**src/rtl/mem_arbiter_pkg.sv**
```systemverilog
// -----------------------------------------------------------------------------
// mem_arbiter_pkg
// Shared types and constants for the I/D-cache to memory-bus arbiter.
//   state_t  : transaction FSM states
//   owner_t  : which cache currently holds the bus
//   READ_BIT : tag bit that marks a request as a read (1) or a write (0)
// -----------------------------------------------------------------------------
package mem_arbiter_pkg;

    localparam int unsigned WORDSIZE_DEF = 64;
    localparam int unsigned TAGWIDTH_DEF = 13;
    localparam int unsigned BEATS_DEF    = 8;
    localparam int unsigned READ_BIT     = 12;

    typedef enum logic [1:0] {
        S_IDLE,
        S_ADDR,
        S_READ_RESP,
        S_WRITE_DATA
    } state_t;

    typedef enum logic {
        OWN_I,
        OWN_D
    } owner_t;

    function automatic owner_t other_owner(input owner_t o);
        return (o == OWN_I) ? OWN_D : OWN_I;
    endfunction

endpackage

```
**src/rtl/mem_arbiter_if.sv**
```systemverilog
// -----------------------------------------------------------------------------
// mem_arbiter_if
// Request/response handshake bundle used on both the cache side and the
// memory side of the arbiter.
//   reqcyc/req/reqtag : request beat (address first, write data after)
//   reqack            : request beat accepted
//   respcyc/resp/resptag : response beat
//   respack           : response beat consumed
// Modports:
//   master : issues requests, consumes responses
//   slave  : accepts requests, produces responses
// -----------------------------------------------------------------------------
interface mem_arbiter_if
    import mem_arbiter_pkg::*;
#(
    parameter int unsigned WORDSIZE = WORDSIZE_DEF,
    parameter int unsigned TAGWIDTH = TAGWIDTH_DEF
);
    logic                reqcyc;
    logic [WORDSIZE-1:0] req;
    logic [TAGWIDTH-1:0] reqtag;
    logic                reqack;
    logic                respcyc;
    logic [WORDSIZE-1:0] resp;
    logic [TAGWIDTH-1:0] resptag;
    logic                respack;

    modport master (
        output reqcyc, req, reqtag, respack,
        input  reqack, respcyc, resp, resptag
    );

    modport slave (
        input  reqcyc, req, reqtag, respack,
        output reqack, respcyc, resp, resptag
    );
endinterface

```
**src/rtl/mem_arbiter_rr_arbiter2.sv**
```systemverilog
// -----------------------------------------------------------------------------
// rr_arbiter2
// Two-way round-robin grant between the I-cache and D-cache.
//   clk, reset : clock, synchronous active-high reset
//   req_i/req_d: request lines
//   take       : the current grant is being consumed this cycle
//   valid      : at least one requester
//   grant      : winning requester
// On a tie the pointer decides; after each consumed grant the pointer moves
// to the other requester. Reset favours the D-cache.
// -----------------------------------------------------------------------------
module rr_arbiter2
    import mem_arbiter_pkg::*;
(
    input  logic   clk,
    input  logic   reset,
    input  logic   req_i,
    input  logic   req_d,
    input  logic   take,
    output logic   valid,
    output owner_t grant
);
    owner_t prio;

    always_comb begin
        valid = req_i | req_d;
        if (req_i && req_d) begin
            grant = prio;
        end else if (req_d) begin
            grant = OWN_D;
        end else begin
            grant = OWN_I;
        end
    end

    always_ff @(posedge clk) begin
        if (reset) begin
            prio <= OWN_D;
        end else if (take && valid) begin
            prio <= other_owner(grant);
        end
    end
endmodule

```
**src/rtl/mem_arbiter.sv**
```systemverilog
// -----------------------------------------------------------------------------
// mem_arbiter
// Shares one memory bus between an I-cache and a D-cache. A transaction is an
// address beat followed by BEATS read-response or write-data beats; the bus
// stays locked to one cache for the whole transaction.
//   clk, reset : clock, synchronous active-high reset
//   icache     : I-cache port (slave side of the handshake)
//   dcache     : D-cache port (slave side of the handshake)
//   bus        : memory port (master side of the handshake)
// Request and response paths are combinational pass-throughs to the owner;
// the non-owner sees all-zero outputs.
// -----------------------------------------------------------------------------
module mem_arbiter
    import mem_arbiter_pkg::*;
#(
    parameter int unsigned WORDSIZE = WORDSIZE_DEF,
    parameter int unsigned TAGWIDTH = TAGWIDTH_DEF,
    parameter int unsigned BEATS    = BEATS_DEF
)(
    input logic           clk,
    input logic           reset,
    mem_arbiter_if.slave  icache,
    mem_arbiter_if.slave  dcache,
    mem_arbiter_if.master bus
);
    localparam int unsigned      CNTW = $clog2(BEATS) + 1;
    localparam logic [CNTW-1:0]  LAST = CNTW'(BEATS - 1);

    state_t          state;
    owner_t          owner;      // meaningful only outside S_IDLE
    logic [CNTW-1:0] count;
    logic            read_txn;   // READ flag captured at grant

    logic   gnt_valid;
    owner_t gnt;
    logic   in_idle;

    assign in_idle = (state == S_IDLE);

    rr_arbiter2 u_rr (
        .clk   (clk),
        .reset (reset),
        .req_i (icache.reqcyc),
        .req_d (dcache.reqcyc),
        .take  (in_idle),
        .valid (gnt_valid),
        .grant (gnt)
    );

    // Owner-side request/response signals
    logic                own_reqcyc;
    logic [WORDSIZE-1:0] own_req;
    logic [TAGWIDTH-1:0] own_reqtag;
    logic                own_respack;
    logic                req_phase;
    logic                resp_phase;
    logic                own_i;
    logic                own_d;
    logic                req_beat;
    logic                resp_beat;

    always_comb begin
        own_reqcyc  = (owner == OWN_D) ? dcache.reqcyc  : icache.reqcyc;
        own_req     = (owner == OWN_D) ? dcache.req     : icache.req;
        own_reqtag  = (owner == OWN_D) ? dcache.reqtag  : icache.reqtag;
        own_respack = (owner == OWN_D) ? dcache.respack : icache.respack;
        req_phase   = (state == S_ADDR) || (state == S_WRITE_DATA);
        resp_phase  = (state == S_READ_RESP);
        own_i       = !in_idle && (owner == OWN_I);
        own_d       = !in_idle && (owner == OWN_D);
        req_beat    = req_phase && own_reqcyc && bus.reqack;
        resp_beat   = resp_phase && bus.respcyc && own_respack;
    end

    assign bus.reqcyc   = req_phase && own_reqcyc;
    assign bus.req      = req_phase ? own_req    : '0;
    assign bus.reqtag   = req_phase ? own_reqtag : '0;
    assign bus.respack  = resp_phase && own_respack;

    assign icache.reqack  = req_phase && own_i && bus.reqack;
    assign dcache.reqack  = req_phase && own_d && bus.reqack;
    assign icache.respcyc = resp_phase && own_i && bus.respcyc;
    assign dcache.respcyc = resp_phase && own_d && bus.respcyc;
    assign icache.resp    = (resp_phase && own_i) ? bus.resp    : '0;
    assign dcache.resp    = (resp_phase && own_d) ? bus.resp    : '0;
    assign icache.resptag = (resp_phase && own_i) ? bus.resptag : '0;
    assign dcache.resptag = (resp_phase && own_d) ? bus.resptag : '0;

    always_ff @(posedge clk) begin
        if (reset) begin
            state    <= S_IDLE;
            owner    <= OWN_D;
            count    <= '0;
            read_txn <= 1'b0;
        end else begin
            case (state)
                S_IDLE: begin
                    if (gnt_valid) begin
                        owner    <= gnt;
                        read_txn <= (gnt == OWN_D) ? dcache.reqtag[READ_BIT]
                                                   : icache.reqtag[READ_BIT];
                        state    <= S_ADDR;
                    end
                end
                S_ADDR: begin
                    if (req_beat) begin
                        count <= '0;
                        state <= read_txn ? S_READ_RESP : S_WRITE_DATA;
                    end
                end
                S_READ_RESP: begin
                    if (resp_beat) begin
                        if (count == LAST) begin
                            count <= '0;
                            state <= S_IDLE;
                        end else begin
                            count <= count + CNTW'(1);
                        end
                    end
                end
                S_WRITE_DATA: begin
                    // A dropped reqcyc simply stalls here; there is no timeout.
                    if (req_beat) begin
                        if (count == LAST) begin
                            count <= '0;
                            state <= S_IDLE;
                        end else begin
                            count <= count + CNTW'(1);
                        end
                    end
                end
                default: state <= S_IDLE;
            endcase
        end
    end
endmodule

```
**src/flat_wrapper.sv**
```systemverilog
// flat-port wrapper written by rule: the top's interface ports become plain ports
module mem_arbiter_flat import mem_arbiter_pkg::*;
#(
    parameter int unsigned WORDSIZE = WORDSIZE_DEF,
    parameter int unsigned TAGWIDTH = TAGWIDTH_DEF,
    parameter int unsigned BEATS    = BEATS_DEF
)
  (clk, reset, icache_reqcyc, icache_req, icache_reqtag, icache_respack, icache_reqack, icache_respcyc, icache_resp, icache_resptag, dcache_reqcyc, dcache_req, dcache_reqtag, dcache_respack, dcache_reqack, dcache_respcyc, dcache_resp, dcache_resptag, bus_reqcyc, bus_req, bus_reqtag, bus_respack, bus_reqack, bus_respcyc, bus_resp, bus_resptag);
  mem_arbiter_if #(.WORDSIZE(WORDSIZE), .TAGWIDTH(TAGWIDTH)) icache_i ();
  mem_arbiter_if #(.WORDSIZE(WORDSIZE), .TAGWIDTH(TAGWIDTH)) dcache_i ();
  mem_arbiter_if #(.WORDSIZE(WORDSIZE), .TAGWIDTH(TAGWIDTH)) bus_i ();
  input logic clk;
  input logic reset;
  input wire logic [$bits(icache_i.reqcyc)-1:0] icache_reqcyc;
  input wire logic [$bits(icache_i.req)-1:0] icache_req;
  input wire logic [$bits(icache_i.reqtag)-1:0] icache_reqtag;
  input wire logic [$bits(icache_i.respack)-1:0] icache_respack;
  output wire logic [$bits(icache_i.reqack)-1:0] icache_reqack;
  output wire logic [$bits(icache_i.respcyc)-1:0] icache_respcyc;
  output wire logic [$bits(icache_i.resp)-1:0] icache_resp;
  output wire logic [$bits(icache_i.resptag)-1:0] icache_resptag;
  input wire logic [$bits(dcache_i.reqcyc)-1:0] dcache_reqcyc;
  input wire logic [$bits(dcache_i.req)-1:0] dcache_req;
  input wire logic [$bits(dcache_i.reqtag)-1:0] dcache_reqtag;
  input wire logic [$bits(dcache_i.respack)-1:0] dcache_respack;
  output wire logic [$bits(dcache_i.reqack)-1:0] dcache_reqack;
  output wire logic [$bits(dcache_i.respcyc)-1:0] dcache_respcyc;
  output wire logic [$bits(dcache_i.resp)-1:0] dcache_resp;
  output wire logic [$bits(dcache_i.resptag)-1:0] dcache_resptag;
  output wire logic [$bits(bus_i.reqcyc)-1:0] bus_reqcyc;
  output wire logic [$bits(bus_i.req)-1:0] bus_req;
  output wire logic [$bits(bus_i.reqtag)-1:0] bus_reqtag;
  output wire logic [$bits(bus_i.respack)-1:0] bus_respack;
  input wire logic [$bits(bus_i.reqack)-1:0] bus_reqack;
  input wire logic [$bits(bus_i.respcyc)-1:0] bus_respcyc;
  input wire logic [$bits(bus_i.resp)-1:0] bus_resp;
  input wire logic [$bits(bus_i.resptag)-1:0] bus_resptag;
  assign icache_i.reqcyc = icache_reqcyc;
  assign icache_i.req = icache_req;
  assign icache_i.reqtag = icache_reqtag;
  assign icache_i.respack = icache_respack;
  assign icache_reqack = icache_i.reqack;
  assign icache_respcyc = icache_i.respcyc;
  assign icache_resp = icache_i.resp;
  assign icache_resptag = icache_i.resptag;
  assign dcache_i.reqcyc = dcache_reqcyc;
  assign dcache_i.req = dcache_req;
  assign dcache_i.reqtag = dcache_reqtag;
  assign dcache_i.respack = dcache_respack;
  assign dcache_reqack = dcache_i.reqack;
  assign dcache_respcyc = dcache_i.respcyc;
  assign dcache_resp = dcache_i.resp;
  assign dcache_resptag = dcache_i.resptag;
  assign bus_reqcyc = bus_i.reqcyc;
  assign bus_req = bus_i.req;
  assign bus_reqtag = bus_i.reqtag;
  assign bus_respack = bus_i.respack;
  assign bus_i.reqack = bus_reqack;
  assign bus_i.respcyc = bus_respcyc;
  assign bus_i.resp = bus_resp;
  assign bus_i.resptag = bus_resptag;
  mem_arbiter #(.WORDSIZE(WORDSIZE), .TAGWIDTH(TAGWIDTH), .BEATS(BEATS)) u_core (.clk(clk), .reset(reset), .icache(icache_i), .dcache(dcache_i), .bus(bus_i));
endmodule
```
**config.mk**
```make
export PLATFORM = ihp-sg13g2
export DESIGN_NAME = mem_arbiter_flat
export DESIGN_NICKNAME = d
export VERILOG_FILES = /design/src/rtl/mem_arbiter_pkg.sv /design/src/rtl/mem_arbiter_if.sv /design/src/rtl/mem_arbiter_rr_arbiter2.sv /design/src/rtl/mem_arbiter.sv /design/src/flat_wrapper.sv
export SDC_FILE = /design/constraint.sdc
export NUM_CORES = 1
export LEC_CHECK = 0
export ABC_CLOCK_PERIOD_IN_PS = 1000
export BUFFER_PORTS_ARGS = -buffer_cell sg13g2_buf_1
export CORE_MARGIN = 20
export CORE_UTILIZATION = 31
export DETAILED_ROUTE_END_ITERATION = 6
export PLACE_DENSITY = 0.81
export REMOVE_ABC_BUFFERS = 1
export SYNTH_ARGS = -nofsm -noshare
export SYNTH_HDL_FRONTEND = slang
export SYNTH_SLANG_ARGS = --single-unit
```
**constraint.sdc**
```tcl
create_clock -name clk -period 1 [get_ports clk]
set_input_delay 0.15 -clock clk [delete_from_list [all_inputs] [get_ports clk]]
set_output_delay 0.15 -clock clk [all_outputs]
set_load 0.01 [all_outputs]
```
* After elaboration in Yosys (flattened, before gate mapping)
Cells that the tools add are included.
Operators by class: reductions and logical operators 24, multiplexer cells 26, eq/ne operators 8, add/subtract/negate cells 1, bitwise logic cells 2
Operators by type and width (count):
- $mux 64 | 4
- $mux 13 | 4
- $logic_and 1x1->1 | 17
- $mux 4 | 4
- $pmux 4 s3 | 1
- $mux 2 | 5
- $pmux 2 s4 | 1
- $reduce_and 4->1 | 2
- $mux 1 | 7
- $add 4x1->4 const B | 1
- $eq 2x2->1 const B | 2
- $eq 4x3->1 const B | 1
- $ne 2x1->1 const B | 2
- $ne 2x2->1 const B | 2
- $reduce_bool 3->1 | 1
- $eq 2x1->1 const B | 1
- $logic_not 2->1 | 1
- $reduce_and 2->1 | 1
- $logic_not 1->1 | 1
- $logic_or 1x1->1 | 1
- $not 1->1 | 1
- $or 1x1->1 | 1
Storage, ports and cells: output and inout bits 237, logic and storage cells 66, bits in registers 9, bits of input ports 239

* Longest topological paths before layout
Gate-level depths: netlist (run 1).
depth after elaboration 6, depth in mapped cells 7, gate-level depth less buffers 4

* Hierarchy
From an unflattened synthesis (run 1), not the netlist that was laid out.
Unflattened totals: cell total of the unflattened synthesis 424, area, all modules 5441.3 sq um
Modules (own cells, without submodules):
- mem_arbiter | cells each 416, seq. area each 391.9 sq um, area each 5323.4 sq um, instances 1
- rr_arbiter2 | cells each 8, seq. area each 49.0 sq um, area each 117.9 sq um, instances 1

* Worst setup path after synthesis (run 1)
No wires, ideal clock.
kind flip-flop to output port, from reg u_core.state[1], to out icache_resp[53], stages on the path, launching flop included 8, setup slack 21 ps, arrival time 829 ps, path buffers 4, path through dfrbpq_1 > buf_8 > nor2b_2 > nor2b_2 > buf_8 > buf_16 > buf_8 > and2_1
Between the ends: longest elaborated chain between the ends 5
RTL lines:
- start, declared | RTL line mem_arbiter.sv:29 | state_t state;
- start signal, assigned | RTL line mem_arbiter.sv:108 | state <= read_txn ? S_READ_RESP : S_WRITE_DATA;
- $logic_not 2->1 | RTL line mem_arbiter.sv:38 | assign in_idle = (state == S_IDLE);
- $logic_not 1->1 | RTL line mem_arbiter.sv:69 | own_i = !in_idle && (owner == OWN_I);
- $logic_and 1x1->1 | RTL line mem_arbiter.sv:69
- $logic_and 1x1->1 (*) | RTL line mem_arbiter.sv:84 | assign icache.resp = (resp_phase && own_i) ? bus.resp : '0;
- $mux 64 (*) | RTL line mem_arbiter.sv:84
- end, declared | RTL line flat_wrapper.sv:20 | output wire logic [$bits(icache_i.resp)-1:0] icache_resp;
Mark *: on every way between the ends. The rest lies on a longest branch, timed or not.

* Final worst setup path (run 1)
from reg u_core.state[1], to out icache_resp[20]
The elaborated chain is that of the path after synthesis.

==> results of run 1 <==
critical path, delay by kind of cell (launching register included):
family	cells	cell delay, ns
and+or+nand+nor	3	0.35
DFF	1	0.18
buffers and inverters	4	0.35
worst paths after layout:
path,endpoint,slack [ns],start,cells after the start
worst max-delay path,icache_resp[20],-0.21,u_core.state[1]$_SDFFE_PP0P_,7
worst max register to register,u_core.count[3]$_SDFFE_PP0P_,-0.06,u_core.owner$_SDFFE_PP1P_,8
worst min register to register,u_core.count[3]$_SDFFE_PP0P_,0.29,u_core.count[3]$_SDFFE_PP0P_,2
worst min-delay path,u_core.u_rr.prio$_SDFFE_PP1P_,0.18,reset,2
placed cells by master, fill, tap and decap left out, types with 3 or more instances in the layout:
cell	n
a21oi_1	4
and2_1	233
and2_2	3
and3_1	3
buf_1	288
buf_16	20
buf_2	221
buf_4	6
buf_8	46
dfrbpq_1	7
inv_1	7
mux2_1	78
nand2_1	4
nand2_2	3
nand3_1	6
nor2_1	4
nor2b_2	3
nor3_1	7
o21ai_1	7
tiehi	9
kinds of logic (layout without fill, tap and decap cells):
family / count (synthesis) / after routing
simple gates: 273 / 273
mux: 79 / 79
buf+inv: 46 / 588
compound gates: 17 / 17
flops: 9 / 9
other cells: 1 / 9
xor+xnor: 1 / 1
metal layers:
layer,track usage [%],up-vias
Metal1,-,2468
Metal2,34.1,2343
Metal3,21.8,310
Metal4,1.63,6
Metal5,0,-
cell usage after synthesis (all sizes together):
| master | instances | area [µm²] |
|---|---|---|
| a21o | 2 | 25.4 |
| a21oi | 5 | 45.4 |
| a221oi | 1 | 14.5 |
| a22oi | 2 | 21.7 |
| and2 | 236 | 2140 |
| and3 | 3 | 38.1 |
| buf | 40 | 593 |
| dfrbpq | 9 | 441 |
| inv | 6 | 32.7 |
| mux2 | 79 | 1440 |
| nand2 | 7 | 50.8 |
| nand2b | 3 | 32.7 |
| nand3 | 6 | 54.4 |
| nand4 | 1 | 10.9 |
| nor2 | 5 | 36.3 |
| nor2b | 4 | 43.5 |
| nor3 | 7 | 63.5 |
| o21ai | 7 | 63.5 |
| or2 | 1 | 9.07 |
| tiehi | 1 | 7.26 |
| xnor2 | 1 | 14.5 |
cell type report:
cell class	instances	area [µm²]
Clock buffer	3	43.5
Clock inverter	1	5.44
Fill cell	752	5190
Inverter	6	32.7
Multi-Input combinational cell	370	4130
Sequential cell	9	445
Tie cell	9	65.3
Timing Repair Buffer	578	6130
registers in the layout, summed over array words and instances (netlist names):
| signal | count |
|---|---|
| u_core.read_txn | 1 |
| u_core.state | 2 |
| u_core.count | 4 |
| u_core.u_rr.prio | 1 |
| u_core.owner | 1 |
power groups by stage:
stage	sequential [mW]	clock [mW]	combinational, mW
after floorplan	0.795	0	1.60
after global placement	0.578	0	3.14
after detailed placement	0.583	0	3.17
after CTS	0.586	0.205	4.02
after global routing	0.587	0.227	4.58
final	0.582	0.198	4.35
per-stage QoR:
step	utilization (%)	power (mW)	TNS, ns	setup WS (ns)	instance area [µm²]
after floorplan	-	2.39	-333.58	-1.67	4640
after global placement	56.2	3.72	-4.99	-0.0650	9020
after detailed placement	56.2	3.76	-8.03	-0.104	9020
after CTS	65.1	4.82	-35.61	-0.202	10500
after global routing	67.6	5.39	-51.44	-0.284	10900
final	67.6	5.13	-35.33	-0.205	10900
timing repair:
action,in CTS,in global routing
pin swaps,36,27
setup buffers,23,9
resized for setup,270,66
endpoints found under the setup margin,241,243
==> results.md, run 1 <==
- Status: finished with violations
- Failing checks: negative setup slack
- Register area share after synthesis: 8.52%
- Total core area: 0.0160 mm²
- Setup ws final: -0.205 ns
- Final hold vios: 0
- Area Growth Syn to Fin: 110%
- Final setup vio count: 243
- Cell-by-cell trace of the critical path: nor2b_2 > nor2b_2 > buf_8 > buf_8 > buf_1 > and2_1 > buf_2
- Initial Util: 32.2%
- Worst hold-check path type: input pin to flip-flop
- # nets final: 1216
- Leakage power: 457 nW
- Routed WL: 32600 µm
- Sequential power share: 11.4%
- Syn Std Cell Area: 0.00517 mm²
- PD cells: 472 mW/mm²
- Cells after Synth: 426
- Simple-Gate Fraction of Synth Area: 47.9%
- First-pass GRT wire length: 43000 µm
- Largest net degree at the start of global routing: 9
- I/O Pins: 476
- Tmin final: 1.21 ns
- Fin. max-slew vios: 0
- Port Buffers: 475
- TritonCTS clock tree: done
- RSZ-0062 raised after global routing: yes
- DR top layer: Metal5
- Routed WL per cell: 33.5 µm
- Die area: 0.0286 mm²
- Sw Share: 36.1%
- Max_slew headroom: 94.6%
- Fraction of final layout cells sized beyond drive strength 1: 31.6%
- Post-route ant nets: 0
- Vias per cell: 5.25
- Worst-path maximum fanout: 6
- Worst VDD drop: 9070 µV
- Crit path arrival time: 1.06 ns
- DRC errors left: 0
- CTS Buffer Depth: 2
- WL Metal2: 15600 µm
- Starting DRT DRC Count: 402
- Mux cell area share after synthesis: 27.7%
- Compound-cell area share of the yosys netlist: 3.29%
- Chip width: 169 µm
- Vias in the first global route: 4842
- Setup Skew: 0.00248 ns
- Post-DP HPWL: 26100 µm
- Startpoint types: flip-flop
- Initial antenna violation count: 0
- Pre-antenna DRT Iters: 4
- Pins over their fanout limit: 0
- Total internal power: 3.27 mW
- Worst-Skew Late Latency: 0.17 ns
- Max-cap violations: 0
- Hold Slack: 0.185 ns
- Yosys warns: 1
- Yosys cell types: 28
- Clock share of power: 3.9%
- Post-synthesis xor/xnor area fraction: 0.281%
- Crit-path slowest cell: dfrbpq_1
- Vias: 5127
- WS Path Type: flip-flop to output pin
- # hold bufs at CTS: 0
- Worst-path clk slew: 0.04 ns
- Placed Instances: 949
- Actual slew at the worst max-slew pin: 0.136 ns
- Metal3 wire len: 14800 µm
- Tap Count: 0
- CTS buffer count: 3
- Metal4 Wirelength: 2160 µm
- Remaining Overflow, GRT: 0
- Nature of the critical path endpoint: output pin
- Yosys reg bits: 9
- Combinational family with the most area after synthesis: simple AND/OR/NAND/NOR gates
- Req. time, crit path: 0.85 ns
- Fmax: 0.830 GHz
- Syn_area_per_cell: 12.1 µm²
- Site Rows: 33
- Clock tree sinks: 9
- Finished Layout Cells: 976
- Crit path largest cell delay: 0.18 ns
- CTS Root Cell: buf_4
- Final period util: 121%
- Die height: 169 µm
- P_sw: 1.85 mW
- H-tree depth: 1
- Ant. Diodes: 0
- Gpl congestion: 0.722
- Combinational power share: 84.8%
- GRT Total Usage: 14.0%
(Power assumes the default switching activity.)
==> run 2: changes to the inputs <==
--- a/config.mk
+++ b/config.mk
@@ -7,11 +7,12 @@
 export LEC_CHECK = 0
 export ABC_CLOCK_PERIOD_IN_PS = 1000
 export BUFFER_PORTS_ARGS = -buffer_cell sg13g2_buf_1
-export CORE_MARGIN = 20
-export CORE_UTILIZATION = 31
+export CORE_MARGIN = 35
+export CORE_UTILIZATION = 32
 export DETAILED_ROUTE_END_ITERATION = 6
-export PLACE_DENSITY = 0.81
+export PLACE_DENSITY = 0.82
 export REMOVE_ABC_BUFFERS = 1
 export SYNTH_ARGS = -nofsm -noshare
 export SYNTH_HDL_FRONTEND = slang
+export SYNTH_HIERARCHICAL = 1
 export SYNTH_SLANG_ARGS = --single-unit
==> run 2 against run 1 <==
Largest power group unchanged. Die area rose by 40%. The run still ends with negative setup slack unresolved. Setup slack worse by 0.043 ns. Area after synthesis is 5.2% higher. Critical path type unchanged.
==> results.md, run 2 <==
- Yosys cell types: 24 (-14%)
- Tap Count: 0 (unchanged)
- Crit-path slowest cell: dfrbpq_1
- Die area: 0.0402 mm² (+40%)
- Cells after Synth: 424 (-0.47%)
- DP Area: 0.00905 mm² (+0.30%)
- Routed WL: 42100 µm (+29%)
- Synth Flop Type: dfrbpq_1
- Crit path largest cell delay: 0.18 ns (about the same)
- Fin. max-slew vios: 0 (unchanged)
- Starting DRT DRC Count: 504 (+25%)
- Fin util: 66.8% (-0.82 points)
- Max-cap violations: 0 (unchanged)
- H-tree depth: 1 (unchanged)
- Share of the synthesized area in the top cell type: 39.7% (-1.7 points)
- Placed Instances: 946 (-0.32%)
- Register area share after synthesis: 8.10% (-0.42 points)
- Post-route ant nets: 0 (unchanged)
- Site Rows: 33 (unchanged)
- Critical path origin: u_core/state[1]$_SDFFE_PP0P_
- Final Total Pwr: 3.81 mW (-26%)
- Largest regs: u_core/count x4, u_core/state x2
- Worst hold-check path type: input pin to flip-flop
- Gpl congestion: 0.746 (+3.3%)
- GRT Total Usage: 12.3% (-1.7 points)
- Pre-antenna DRT Iters: 5 (+1)
- Final hold vios: 0 (unchanged)
- Syn Std Cell Area: 0.00544 mm² (+5.2%)
- Syn_area_per_cell: 12.8 µm² (+5.7%)
- Min-Delay Startpoint: reset
- Worst-path clk slew: 0.04 ns (about the same)
- Yosys warns: 5 (+4)
- RSZ-0062 raised after global routing: yes
- Port Buffers: 475 (unchanged)
- Setup Skew: 0.00277 ns (+0.000294 ns)
- # hold bufs at CTS: 0 (unchanged)
- CTS Buffer Depth: 2 (unchanged)
- Crit path arrival time: 1.10 ns (+0.04 ns)
- Cell-by-cell trace of the critical path: nor2b_2 > nor2b_2 > buf_1 > buf_2 > buf_2 > and2_1 > buf_2
- Yosys reg bits: 9 (unchanged)
- Initial antenna violation count: 0 (unchanged)
- Hold Slack: 0.257 ns (+0.0725 ns)
- Leakage power: 475 nW (+4.0%)
- Vias: 5342 (+4.2%)
- Clock share of power: 5.0% (+1.1 points)
- Most frequent cell after synthesis: and2_1
- Post-DP HPWL: 35100 µm (+34%)
- Most frequent cells in the layout: buf_1, and2_1, buf_2, mux2_1, buf_8
- Finished Layout Cells: 966 (-1.0%)
- Area Growth Syn to Fin: 99.2%
- Clock tree sinks: 9 (unchanged)
- Metal4 usage: 0.737% (-0.90 points)
- Setup ws final: -0.249 ns (-0.0432 ns)
- Chip width: 200 µm (+18%)
- Nature of the critical path endpoint: output pin
- Final setup vio count: 241 (-0.82%)
- Filler cell count in the final layout: 742 (-1.3%)
- Max_slew headroom: 93.1% (-1.5 points)
- Vias in the first global route: 4876 (+0.70%)
- Worst VDD drop: 6170 µV (-32%)
- Worst-Skew Late Latency: 0.17 ns (about the same)
- Max FFs per register: 4 (unchanged)
- Metal3 Use GR: 23.6% (+1.8 points)
- Failing checks: negative setup slack
- First-pass GRT wire length: 50400 µm (+17%)
- # nets final: 1206 (-0.82%)
- Remaining Overflow, GRT: 0 (unchanged)
- Sequential power share: 14.5% (+3.1 points)
- Pins over their fanout limit: 0 (unchanged)
- Worst slack, placed: -0.156 ns (-0.0521 ns)
- WS Path Type: flip-flop to output pin
- CTS Root Cell: buf_4
- CP most frequent cell: buf_2
- Status: finished with violations
- Tmin final: 1.25 ns (+0.0432 ns)
- Die height: 200 µm (+18%)
- Worst-path maximum fanout: 4 (-2)
- Largest net degree at the start of global routing: 9 (unchanged)
- Largest register by flop count: u_core/count
- Fmax: 0.801 GHz (-3.5%)
- Total internal power: 2.40 mW (-27%)
- P_sw: 1.41 mW (-24%)
- Fraction of final layout cells sized beyond drive strength 1: 31.0% (-0.60 points)
- TritonCTS clock tree: done
- CTS buffer count: 3 (unchanged)
- Most Crowded Layer GR: Metal2
- Startpoint types: flip-flop
- DRC errors left: 0 (unchanged)
- I/O Pins: 476 (unchanged)
- Most frequent cells after synthesis: and2_1, mux2_1, buf_8
- Routed WL per cell: 43.6 µm (+30%)
- Total core area: 0.0162 mm² (+1.1%)
- Setup TNS: -36.50 ns (-1.18 ns)
- Final period util: 125% (+4.3 points)
- Synth area leaders: and2_1, mux2_1, dfrbpq_1, buf_16, buf_8
- Initial Util: 33.5% (+1.3 points)
- Biggest area consumer among synthesized cells: and2_1
- GR Util Metal2: 25.0% (-9.1 points)
- Vias per cell: 5.53 (+5.3%)
- Req. time, crit path: 0.85 ns (about the same)
- Post-Layout Inst Area: 0.0108 mm² (-0.10%)
- Sw Share: 37.0% (+0.89 points)
- Combinational power share: 80.5% (-4.3 points)
- Actual slew at the worst max-slew pin: 0.173 ns (+0.0365 ns)
- R2r startpoint: u_core/owner$_SDFFE_PP1P_
- PD cells: 351 mW/mm² (-26%)
- Most common cell after layout, fill and taps aside: buf_1
- Ant. Diodes: 0 (unchanged)
==> run 2: routing by layer <==
metal | wire, µm | share of wire (%)
Metal5 | 47 | 0.11
Metal3 | 22400 | 53
Metal2 | 17400 | 41
Metal4 | 2290 | 5.4
==> run 2: timing repair <==
action / in CTS / in global routing
pin swaps: 28 / 15
resized for setup: 232 / 102
setup buffers: 11 / 6
endpoints found under the setup margin: 246 / 245
==> run 2: logic make-up (layout without fill, tap and decap cells) <==
| logic type | after synthesis | after routing | share of synthesized area [%] |
|---|---|---|---|
| multiplexers | 82 | 82 | 27.3 |
| AND/OR/NAND/NOR | 274 | 274 | 45.7 |
| other | 2 | 9 | 0.267 |
| buffers and inverters | 43 | 578 | 15.8 |
| XOR/XNOR | 1 | 1 | 0.267 |
| flip-flops | 9 | 9 | 8.10 |
| AO/OA/AOI/OAI | 13 | 13 | 2.57 |
==> run 2: area by class of cell <==
class	instances	area, µm²	share of cell area [%]
clock buffers	3	43.5	0.402
clock inverters	1	5.44	0.0502
inverters	3	16.3	0.151
multi-input cells	370	4180	38.5
flip-flops and latches	9	445	4.10
tie cells	9	65.3	0.603
repair buffers	571	6090	56.2
==> run 2: path summary, 6_finish.rpt <==
kind / end / slack, ns / cells after the start
setup / recovery: icache_resp[23] / -0.25 / 7
hold / removal: u_core/owner$_SDFFE_PP1P_ / 0.26 / 2
setup reg to reg: u_core/state[1]$_SDFFE_PP0P_ / -0.06 / 7
hold reg to reg: u_core/count[3]$_SDFFE_PP0P_ / 0.29 / 2
==> run 2: power by group through the flow <==
stage / Sequential, mW / Combinational [mW] / Clock (mW)
2_1_floorplan: 0.697 / 1.08 / 0
3_3_place_gp: 0.550 / 2.28 / 0
3_5_place_dp: 0.551 / 2.32 / 0
4_1_cts: 0.551 / 2.65 / 0.195
5_1_grt: 0.554 / 3.23 / 0.210
6_report: 0.551 / 3.07 / 0.192
==> run 2: critical path, delay by kind of cell (launching register included) <==
kind,cells,cell delay (ns)
buf+inv,4,0.38
flops,1,0.18
simple gates,3,0.38
